<file path="src/rtl/modadd_pkg.sv">
// Shared defaults and the S1 stage layout for the modular-add arbiter.
// Round-robin arbitration is selected by defining MODADD_ARB_RR_EN.
package modadd_pkg;

  localparam int DEF_DATA_WIDTH = 8;
  localparam int DEF_NUM_REQ    = 4;
  localparam int DEF_ID_W       = $clog2(DEF_NUM_REQ);

  // S1 stage contents at the default sizing; the top re-declares the same
  // layout sized by its own parameters.
  typedef struct packed {
    logic                      valid;
    logic [DEF_ID_W-1:0]       id;
    logic [DEF_DATA_WIDTH-1:0] a;
    logic [DEF_DATA_WIDTH-1:0] b;
  } s1_stage_t;

endpackage : modadd_pkg

</file>
<file path="src/rtl/modadd_core.sv">
// Combinational (a + b) mod m with an out-of-range operand flag.
// Only a single conditional subtract is applied, so in-range operands are exact.
module modadd_core
  import modadd_pkg::*;
#(
  parameter int DATA_WIDTH = DEF_DATA_WIDTH
) (
  input  logic [DATA_WIDTH-1:0] i_a,
  input  logic [DATA_WIDTH-1:0] i_b,
  input  logic [DATA_WIDTH-1:0] i_m,
  output logic [DATA_WIDTH-1:0] o_data,
  output logic                  o_err
);

  logic [DATA_WIDTH:0] w_sum;
  logic                w_wrap;

  assign w_sum  = {1'b0, i_a} + {1'b0, i_b};
  assign w_wrap = (w_sum >= {1'b0, i_m});

  // Low bits of (sum - m) equal the truncated DATA_WIDTH-bit difference.
  assign o_data = w_wrap ? (w_sum[DATA_WIDTH-1:0] - i_m) : w_sum[DATA_WIDTH-1:0];
  assign o_err  = (i_a >= i_m) || (i_b >= i_m);

endmodule : modadd_core

</file>
<file path="src/rtl/modadd_arbiter.sv">
// NUM_REQ requesters share one two-stage modular-add pipeline.
// MODADD_ARB_RR_EN defined: round-robin grant; undefined: fixed priority (lowest index).
module modadd_arbiter
  import modadd_pkg::*;
#(
  parameter int DATA_WIDTH = DEF_DATA_WIDTH,
  parameter int NUM_REQ    = DEF_NUM_REQ,
  parameter int ID_W       = $clog2(NUM_REQ)
) (
  input  logic                          clk,
  input  logic                          rst_n,
  input  logic [NUM_REQ-1:0]            req_valid,
  input  logic [NUM_REQ*DATA_WIDTH-1:0] req_a,
  input  logic [NUM_REQ*DATA_WIDTH-1:0] req_b,
  output logic [NUM_REQ-1:0]            req_ready,
  input  logic                          cfg_m_we,
  input  logic [DATA_WIDTH-1:0]         cfg_m,
  output logic                          cfg_ready,
  output logic                          rsp_valid,
  input  logic                          rsp_ready,
  output logic [ID_W-1:0]               rsp_id,
  output logic [DATA_WIDTH-1:0]         rsp_data,
  output logic                          rsp_err
);

  typedef struct packed {
    logic                  valid;
    logic [ID_W-1:0]       id;
    logic [DATA_WIDTH-1:0] a;
    logic [DATA_WIDTH-1:0] b;
  } s1_t;

  s1_t                   r_s1;
  logic [DATA_WIDTH-1:0] r_m;
  logic                  r_rsp_valid;
  logic [ID_W-1:0]       r_rsp_id;
  logic [DATA_WIDTH-1:0] r_rsp_data;
  logic                  r_rsp_err;

  logic                  w_s2_adv;
  logic                  w_cfg_fire;
  logic                  w_can_grant;
  logic                  w_gnt_any;
  logic                  w_grant;
  logic [ID_W-1:0]       w_gnt_idx;
  logic [DATA_WIDTH-1:0] w_sel_a;
  logic [DATA_WIDTH-1:0] w_sel_b;
  logic [DATA_WIDTH-1:0] w_core_data;
  logic                  w_core_err;

`ifdef MODADD_ARB_RR_EN
  logic [ID_W-1:0]       r_ptr;
`endif

  // S2 frees up when empty or draining; S1 follows S2 directly.
  assign w_s2_adv    = !r_rsp_valid || rsp_ready;
  assign cfg_ready   = !r_s1.valid && !r_rsp_valid;
  assign w_cfg_fire  = cfg_m_we && cfg_ready;
  assign w_can_grant = (r_m != '0) && !w_cfg_fire && (!r_s1.valid || w_s2_adv);
  assign w_grant     = w_gnt_any && w_can_grant;

  // NOTE: every always_comb output gets a default before any branch so no path
  // leaves it unassigned, which would otherwise infer a latch.
  always_comb begin
    w_gnt_any = 1'b0;
    w_gnt_idx = '0;
    w_sel_a   = '0;
    w_sel_b   = '0;
`ifdef MODADD_ARB_RR_EN
    // First pass covers pointer..NUM_REQ-1, second pass wraps to 0..pointer-1.
    for (int i = 0; i < NUM_REQ; i++) begin
      if (!w_gnt_any && req_valid[i] && (ID_W'(i) >= r_ptr)) begin
        w_gnt_any = 1'b1;
        w_gnt_idx = ID_W'(i);
        w_sel_a   = req_a[i*DATA_WIDTH +: DATA_WIDTH];
        w_sel_b   = req_b[i*DATA_WIDTH +: DATA_WIDTH];
      end
    end
    for (int i = 0; i < NUM_REQ; i++) begin
      if (!w_gnt_any && req_valid[i]) begin
        w_gnt_any = 1'b1;
        w_gnt_idx = ID_W'(i);
        w_sel_a   = req_a[i*DATA_WIDTH +: DATA_WIDTH];
        w_sel_b   = req_b[i*DATA_WIDTH +: DATA_WIDTH];
      end
    end
`else
    for (int i = 0; i < NUM_REQ; i++) begin
      if (!w_gnt_any && req_valid[i]) begin
        w_gnt_any = 1'b1;
        w_gnt_idx = ID_W'(i);
        w_sel_a   = req_a[i*DATA_WIDTH +: DATA_WIDTH];
        w_sel_b   = req_b[i*DATA_WIDTH +: DATA_WIDTH];
      end
    end
`endif
  end

  always_comb begin
    req_ready = '0;
    for (int i = 0; i < NUM_REQ; i++) begin
      req_ready[i] = w_grant && (w_gnt_idx == ID_W'(i));
    end
  end

  modadd_core #(
    .DATA_WIDTH(DATA_WIDTH)
  ) u_core (
    .i_a   (r_s1.a),
    .i_b   (r_s1.b),
    .i_m   (r_m),
    .o_data(w_core_data),
    .o_err (w_core_err)
  );

  // NOTE: state registers use non-blocking assignments so every flop samples
  // pre-edge values regardless of statement order.
  always_ff @(posedge clk or negedge rst_n) begin
    if (!rst_n) begin
      r_s1        <= '0;
      r_m         <= '0;
      r_rsp_valid <= 1'b0;
      r_rsp_id    <= '0;
      r_rsp_data  <= '0;
      r_rsp_err   <= 1'b0;
    end else begin
      if (w_cfg_fire) begin
        r_m <= cfg_m;
      end
      if (w_s2_adv) begin
        r_rsp_valid <= r_s1.valid;
        if (r_s1.valid) begin
          r_rsp_id   <= r_s1.id;
          r_rsp_data <= w_core_data;
          r_rsp_err  <= w_core_err;
        end
      end
      if (w_grant) begin
        r_s1 <= '{valid: 1'b1, id: w_gnt_idx, a: w_sel_a, b: w_sel_b};
      end else if (w_s2_adv) begin
        r_s1.valid <= 1'b0;
      end
    end
  end

`ifdef MODADD_ARB_RR_EN
  always_ff @(posedge clk or negedge rst_n) begin
    if (!rst_n) begin
      r_ptr <= '0;
    end else if (w_grant) begin
      r_ptr <= (w_gnt_idx == ID_W'(NUM_REQ - 1)) ? '0 : w_gnt_idx + 1'b1;
    end
  end
`endif

  assign rsp_valid = r_rsp_valid;
  assign rsp_id    = r_rsp_id;
  assign rsp_data  = r_rsp_data;
  assign rsp_err   = r_rsp_err;

  a_ready_onehot : assert property (@(posedge clk) disable iff (!rst_n)
    $onehot0(req_ready));

  a_no_grant_without_m : assert property (@(posedge clk) disable iff (!rst_n)
    (r_m == '0) |-> (req_ready == '0));

  a_rsp_hold : assert property (@(posedge clk) disable iff (!rst_n)
    (rsp_valid && !rsp_ready) |=> (rsp_valid && $stable(rsp_id) &&
                                   $stable(rsp_data) && $stable(rsp_err)));

endmodule : modadd_arbiter

</file>
<file path="config.mk">
export PLATFORM = asap7
export DESIGN_NAME = modadd_arbiter
export DESIGN_NICKNAME = d
export VERILOG_FILES = /design/src/rtl/modadd_pkg.sv /design/src/rtl/modadd_core.sv /design/src/rtl/modadd_arbiter.sv
export SDC_FILE = /design/constraint.sdc
export NUM_CORES = 1
export LEC_CHECK = 0
export ABC_AREA = 1
export BUFFER_PORTS_ARGS = -buffer_cell BUFx2_ASAP7_75t_R
export CORE_AREA = 1.2 1.2 12 12.2
export CORNER = BC
export CTS_CLUSTER_DIAMETER = 20
export DETAILED_ROUTE_END_ITERATION = 7
export DIE_AREA = 0 0 13.2 13.4
export GPL_TIMING_DRIVEN = 0
export PLACE_DENSITY = 0.7
export SETUP_SLACK_MARGIN = 40.0
export SLEW_MARGIN = 20
export SYNTH_ARGS = -nofsm -noshare
export SYNTH_HDL_FRONTEND = slang
export SYNTH_SLANG_ARGS = --single-unit
</file>
<file path="constraint.sdc">
# times in ps, capacitances in fF
create_clock -name clk -period 590 [get_ports clk]
set_clock_uncertainty 20 [all_clocks]
set_input_delay 118 -clock clk [delete_from_list [all_inputs] [get_ports clk]]
set_output_delay 118 -clock clk [all_outputs]
set_load 10 [all_outputs]
</file>
Word-level counts from Yosys, hierarchy flattened:

Cells that the tools add are included.

* logic and storage cells: 60
* input bits: 80
* register bits after elaboration: 39

* $add $sub $neg: 2
* order comparisons: 3
* muxes and demuxes: 18
* reduce and logical (&&, ||, !) cells: 25
* eq/ne operators: 3

Operator list (number)
* 8-bit 2-to-1 mux: 9
* 8-bit greater-or-equal comparator: 2
* 1-bit logical AND: 12
* 8-bit by 8-bit adder with 9-bit output: 1
* 9-bit by 8-bit greater-or-equal comparator with 1-bit output: 1
* 8-bit nonzero test: 1
* 8-bit subtractor: 1
* 1-bit 2-to-1 mux: 7
* 1-bit zero test: 6
* 2-bit == test (second input constant): 2
* 2-bit 2-to-1 mux: 2
* 1-bit logical OR: 3
* 2-bit by 1-bit == test with 1-bit output (second input constant): 1
* 2-bit zero test: 1
* 2-bit AND reduction: 1
* 2-bit nonzero test: 1

Depth between registers and ports, before layout:

* word-level depth: 12
* depth in mapped cells: 16

Modules after synthesis:

A second synthesis with hierarchy kept.

* cell total of the unflattened synthesis: 494
* area, all modules: 59.953 sq um

Modules (own cells, without submodules)
* modadd_arbiter: times used 1, cells each 279, area each 38.287 sq um
* modadd_core: times used 1, cells each 215, area each 21.666 sq um

Least setup slack after synthesis:

Ideal clock, no wire load.

* path kind: input to output
* start point: in cfg_m_we
* end point: out req_ready[0]
* cell stages on the path: 7
* path buffers: 1
* path slack: 166.7 ps
* arrival time: 285.3 ps
* path through: AND3x1 -> BUFx2 -> AO221x1 -> AO21x1 -> INVx1 -> AND3x1 -> AND2x2

* word-level cells in the longest chain between the ends: 6

Ends and longest elaborated chain
* start, declared: line modadd_arbiter.sv:16 `input logic cfg_m_we,`
* 1-bit logical AND: line modadd_arbiter.sv:58 `assign w_cfg_fire = cfg_m_we && cfg_ready;`
* 1-bit zero test: line modadd_arbiter.sv:59 `assign w_can_grant = (r_m != '0) && !w_cfg_fire && (!r_s1.valid || w_s2_adv);`
* 1-bit logical AND (2 in series): line modadd_arbiter.sv:59
* 1-bit logical AND: line modadd_arbiter.sv:60 `assign w_grant = w_gnt_any && w_can_grant;`
* 1-bit logical AND: line modadd_arbiter.sv:102 `req_ready[i] = w_grant && (w_gnt_idx == ID_W'(i));`
* end, declared: line modadd_arbiter.sv:15 `output logic [NUM_REQ-1:0] req_ready,`

Every way passes these cells.

Final worst setup path:

Same ends and word-level chain as after synthesis.

==> flow_metrics.env <==
export IMPL_max_freq_ghz=2.18
export IMPL_wl_per_cell_um=1.62
export IMPL_die_y_um=13.4
export IMPL_finalHoldViolations=0
export IMPL_r2r_end="rsp_data[7]"
export IMPL_gp_congestion=0.566
export IMPL_postRouteAntennaNets=0
export IMPL_p_sw_mw=0.478
export IMPL_seqPwrFrac=0.191
export IMPL_cts_resized=0
export IMPL_status="finished clean"
export IMPL_hpwl_um=921
export IMPL_grt_pass1_vias=3838
export IMPL_drt_iter0_drc=29
export IMPL_yosys_area_top_type="DFFASRHQNx1"
export IMPL_initial_core_util=0.452
export IMPL_synth_seq_cells=39
export IMPL_cp_arrival_ps=321
export IMPL_syn_area_um2=52.4
export IMPL_clk_pin_slew_ps=19
export IMPL_crit_required_ps=452
export IMPL_p_leak_nw=33.3
export IMPL_yosysSeqAreaShare=0.282
export IMPL_yosysWarnings=1
export IMPL_fillers=637
export IMPL_cts_hold_buffers=0
export IMPL_setup_violations=0
export IMPL_port_buffers=95
export IMPL_switching_share=0.501
export IMPL_synthTopCellsByArea="DFFASRHQNx1 28%, NOR2x1 9.7%, NAND2x1 8.8%"
export IMPL_cp_start_kind="input port"
export IMPL_fp_row_count=40
export IMPL_power_density_nw_per_um2=14700
export IMPL_end_kind="output port"
export IMPL_postLayoutSetupSlackWorst_ps=131
export IMPL_drt_wl_total_um=1060
export IMPL_r2r_start="r_s1[9]"
export IMPL_ir_drop_uv=7470
export IMPL_cts_setup_buffers=0
export IMPL_drive_gt1_frac=0.317
export IMPL_grt_pass1_wl_um=1770
export IMPL_rsz0062_at_grt="false"
export IMPL_maxSlewHeadroom=0.588
export IMPL_cts_tree="done"
export IMPL_pwr_share_comb=0.728
export IMPL_timing_worst_setup_path_type="input port to output port"
export IMPL_internal_power_mw=0.475
export IMPL_critPathLaunch="cfg_m_we"
export IMPL_overflow=0
export IMPL_cp_max_fo=8
export IMPL_htree_levels=2
export IMPL_tightest_slew_ps=132
export IMPL_fin_crit_ps=459
export IMPL_syn_avg_cell_area_um2=0.120
export IMPL_min_path_type="flop to flop"
export IMPL_dieArea_um2=177
export IMPL_final_cells=657
export IMPL_cap_viol_max_count=0
export IMPL_finalCritPeriodShare=0.779
export IMPL_grt_max_degree=40
export IMPL_dr_total_vias=3893
export IMPL_first_pass_iters=3
export IMPL_cts_root_buffer="BUFx4"
export IMPL_tns_ps=0
export IMPL_reg2reg_depth=15
export IMPL_clkSinkCount=39
export IMPL_cts_path_max_buffers=2
export IMPL_critPathCapture="req_ready[0]"
export IMPL_die_w_um=13.2
export IMPL_grtUsageTotal=0.0754
export IMPL_pwr_share_clk=0.081
export IMPL_insertion_delay_ps=43
export IMPL_insertedDiodeCount=0
export IMPL_cts_inserted_buffers=5
export IMPL_ios=97
export IMPL_drv_slew=0
export IMPL_synth_top_cell_area_share=0.282
export IMPL_yosysUniqueCellTypes=31
export IMPL_r2r_setup_slack_ps=204
export IMPL_core_area_um2=116
export IMPL_dp_cells=649
export IMPL_drc=0
export IMPL_dp_slack_ps=130
export IMPL_postSynthCellCount=436
export IMPL_area_growth_synth_to_final_pct=23.2
export IMPL_vias_per_cell=5.93
export IMPL_nets=660
## worst min-delay path by stage
stage             start        to  slack (ps)  depth (start not counted)
6_report       r_s1[16]  r_s1[16]          22                          1
5_1_grt        r_s1[16]  r_s1[16]          24                          1
4_1_cts        r_s1[16]  r_s1[16]          22                          1
3_5_place_dp   r_s1[16]  r_s1[16]          22                          1
3_3_place_gp   r_s1[16]  r_s1[16]          22                          1
2_1_floorplan  r_s1[16]  r_s1[16]          20                          1
## layout make-up
type	instances	area [µm²]	area share
multi-input combinational	294	32.2	0.499
clock inverter	1	0.321	0.00497
tie	39	1.71	0.0264
tap	80	2.33	0.0361
buffer	18	1.68	0.0260
sequential	39	14.8	0.229
timing repair buffer	95	6.93	0.107
inverter	84	3.73	0.0578
clock buffer	7	0.919	0.0142
## metal layers
layer | wire, µm | part of all wire | up-vias | GRT usage
M4 | 129 | 0.12 | 30 | 0.0402
M5 | 33 | 0.031 | 0 | 0.0215
M6 | 0 | 0 | 0 | 0
M2 | 387 | 0.36 | 2043 | 0.155
M1 | - | - | 1626 | -
M7 | 0 | 0 | - | 0
M3 | 511 | 0.48 | 194 | 0.152
## metrics by stage
stage	hold slack (ps)	utilization	cell area [µm²]	total power, mW
after global routing	24.0	0.557	64.6	0.992
after global placement	21.7	0.546	63.4	0.874
after floorplan	19.6	-	54.1	0.804
after CTS	22.3	0.557	64.6	0.958
final	21.8	0.557	64.6	0.953
after detailed placement	22.1	0.546	63.4	0.882
## Yosys cell counts, drive strengths merged
cell type and number:
OA211 16, OAI22 1, TIEHI 1, NAND3 6
INV 84, AND2 14, BUF 18, OA22 1
AO22 5, NOR2 60, AND3 3, AOI21 20
XNOR2 5, AO221 2, OAI21 32, DFFASRHQN 39
AOI22 20, NAND2 55, XOR2 14, FA 4
AO21 29, AND4 2, OA21 5
## cell families (layout without fill, tap and decap cells)
family	Yosys count	count (layout)	share of synthesized area
fa+ha+maj	4	4	0.0156
buf+inv	102	205	0.103
simple gates	140	140	0.252
other cells	1	39	0.000834
xor+xnor	19	19	0.0584
compound gates	131	131	0.289
flops	39	39	0.282
## power by group through the flow
stage                     combinational [mW]  sequential (mW)  clock, mW
after floorplan                        0.625            0.179          0
after global placement                 0.690            0.184          0
after detailed placement               0.697            0.185          0
after CTS                              0.698            0.182     0.0782
after global routing                   0.727            0.185     0.0809
final                                  0.694            0.182     0.0768
## placed cells by master (no fill, tap or decap), drive strengths merged, types with 6 or more instances in the layout
cell / n
BUF: 120
NAND2: 55
NAND3: 6
NOR2: 60
TIEHI: 39
INV: 84
DFFASRHQN: 39
AO21: 29
AOI22: 20
XOR2: 14
AND2: 14
OA211: 16
OAI21: 32
AOI21: 20
## state kept, by name, summed over array words and instances (netlist names)
| register | flops |
|---|---|
| rsp_id | 2 |
| rsp_data | 8 |
| r_s1 | 19 |
| rsp_valid | 1 |
| r_m | 8 |
| rsp_err | 1 |
## worst max-delay path, stage by stage
cell and delay, ps:
BUFx2 11, AND3x1 11, BUFx2 23, AO221x1 35, AO21x1 26, INVx1 25
AND3x1 28, AND2x2 16, BUFx2 25
Power figures use the tool's default switching activity.
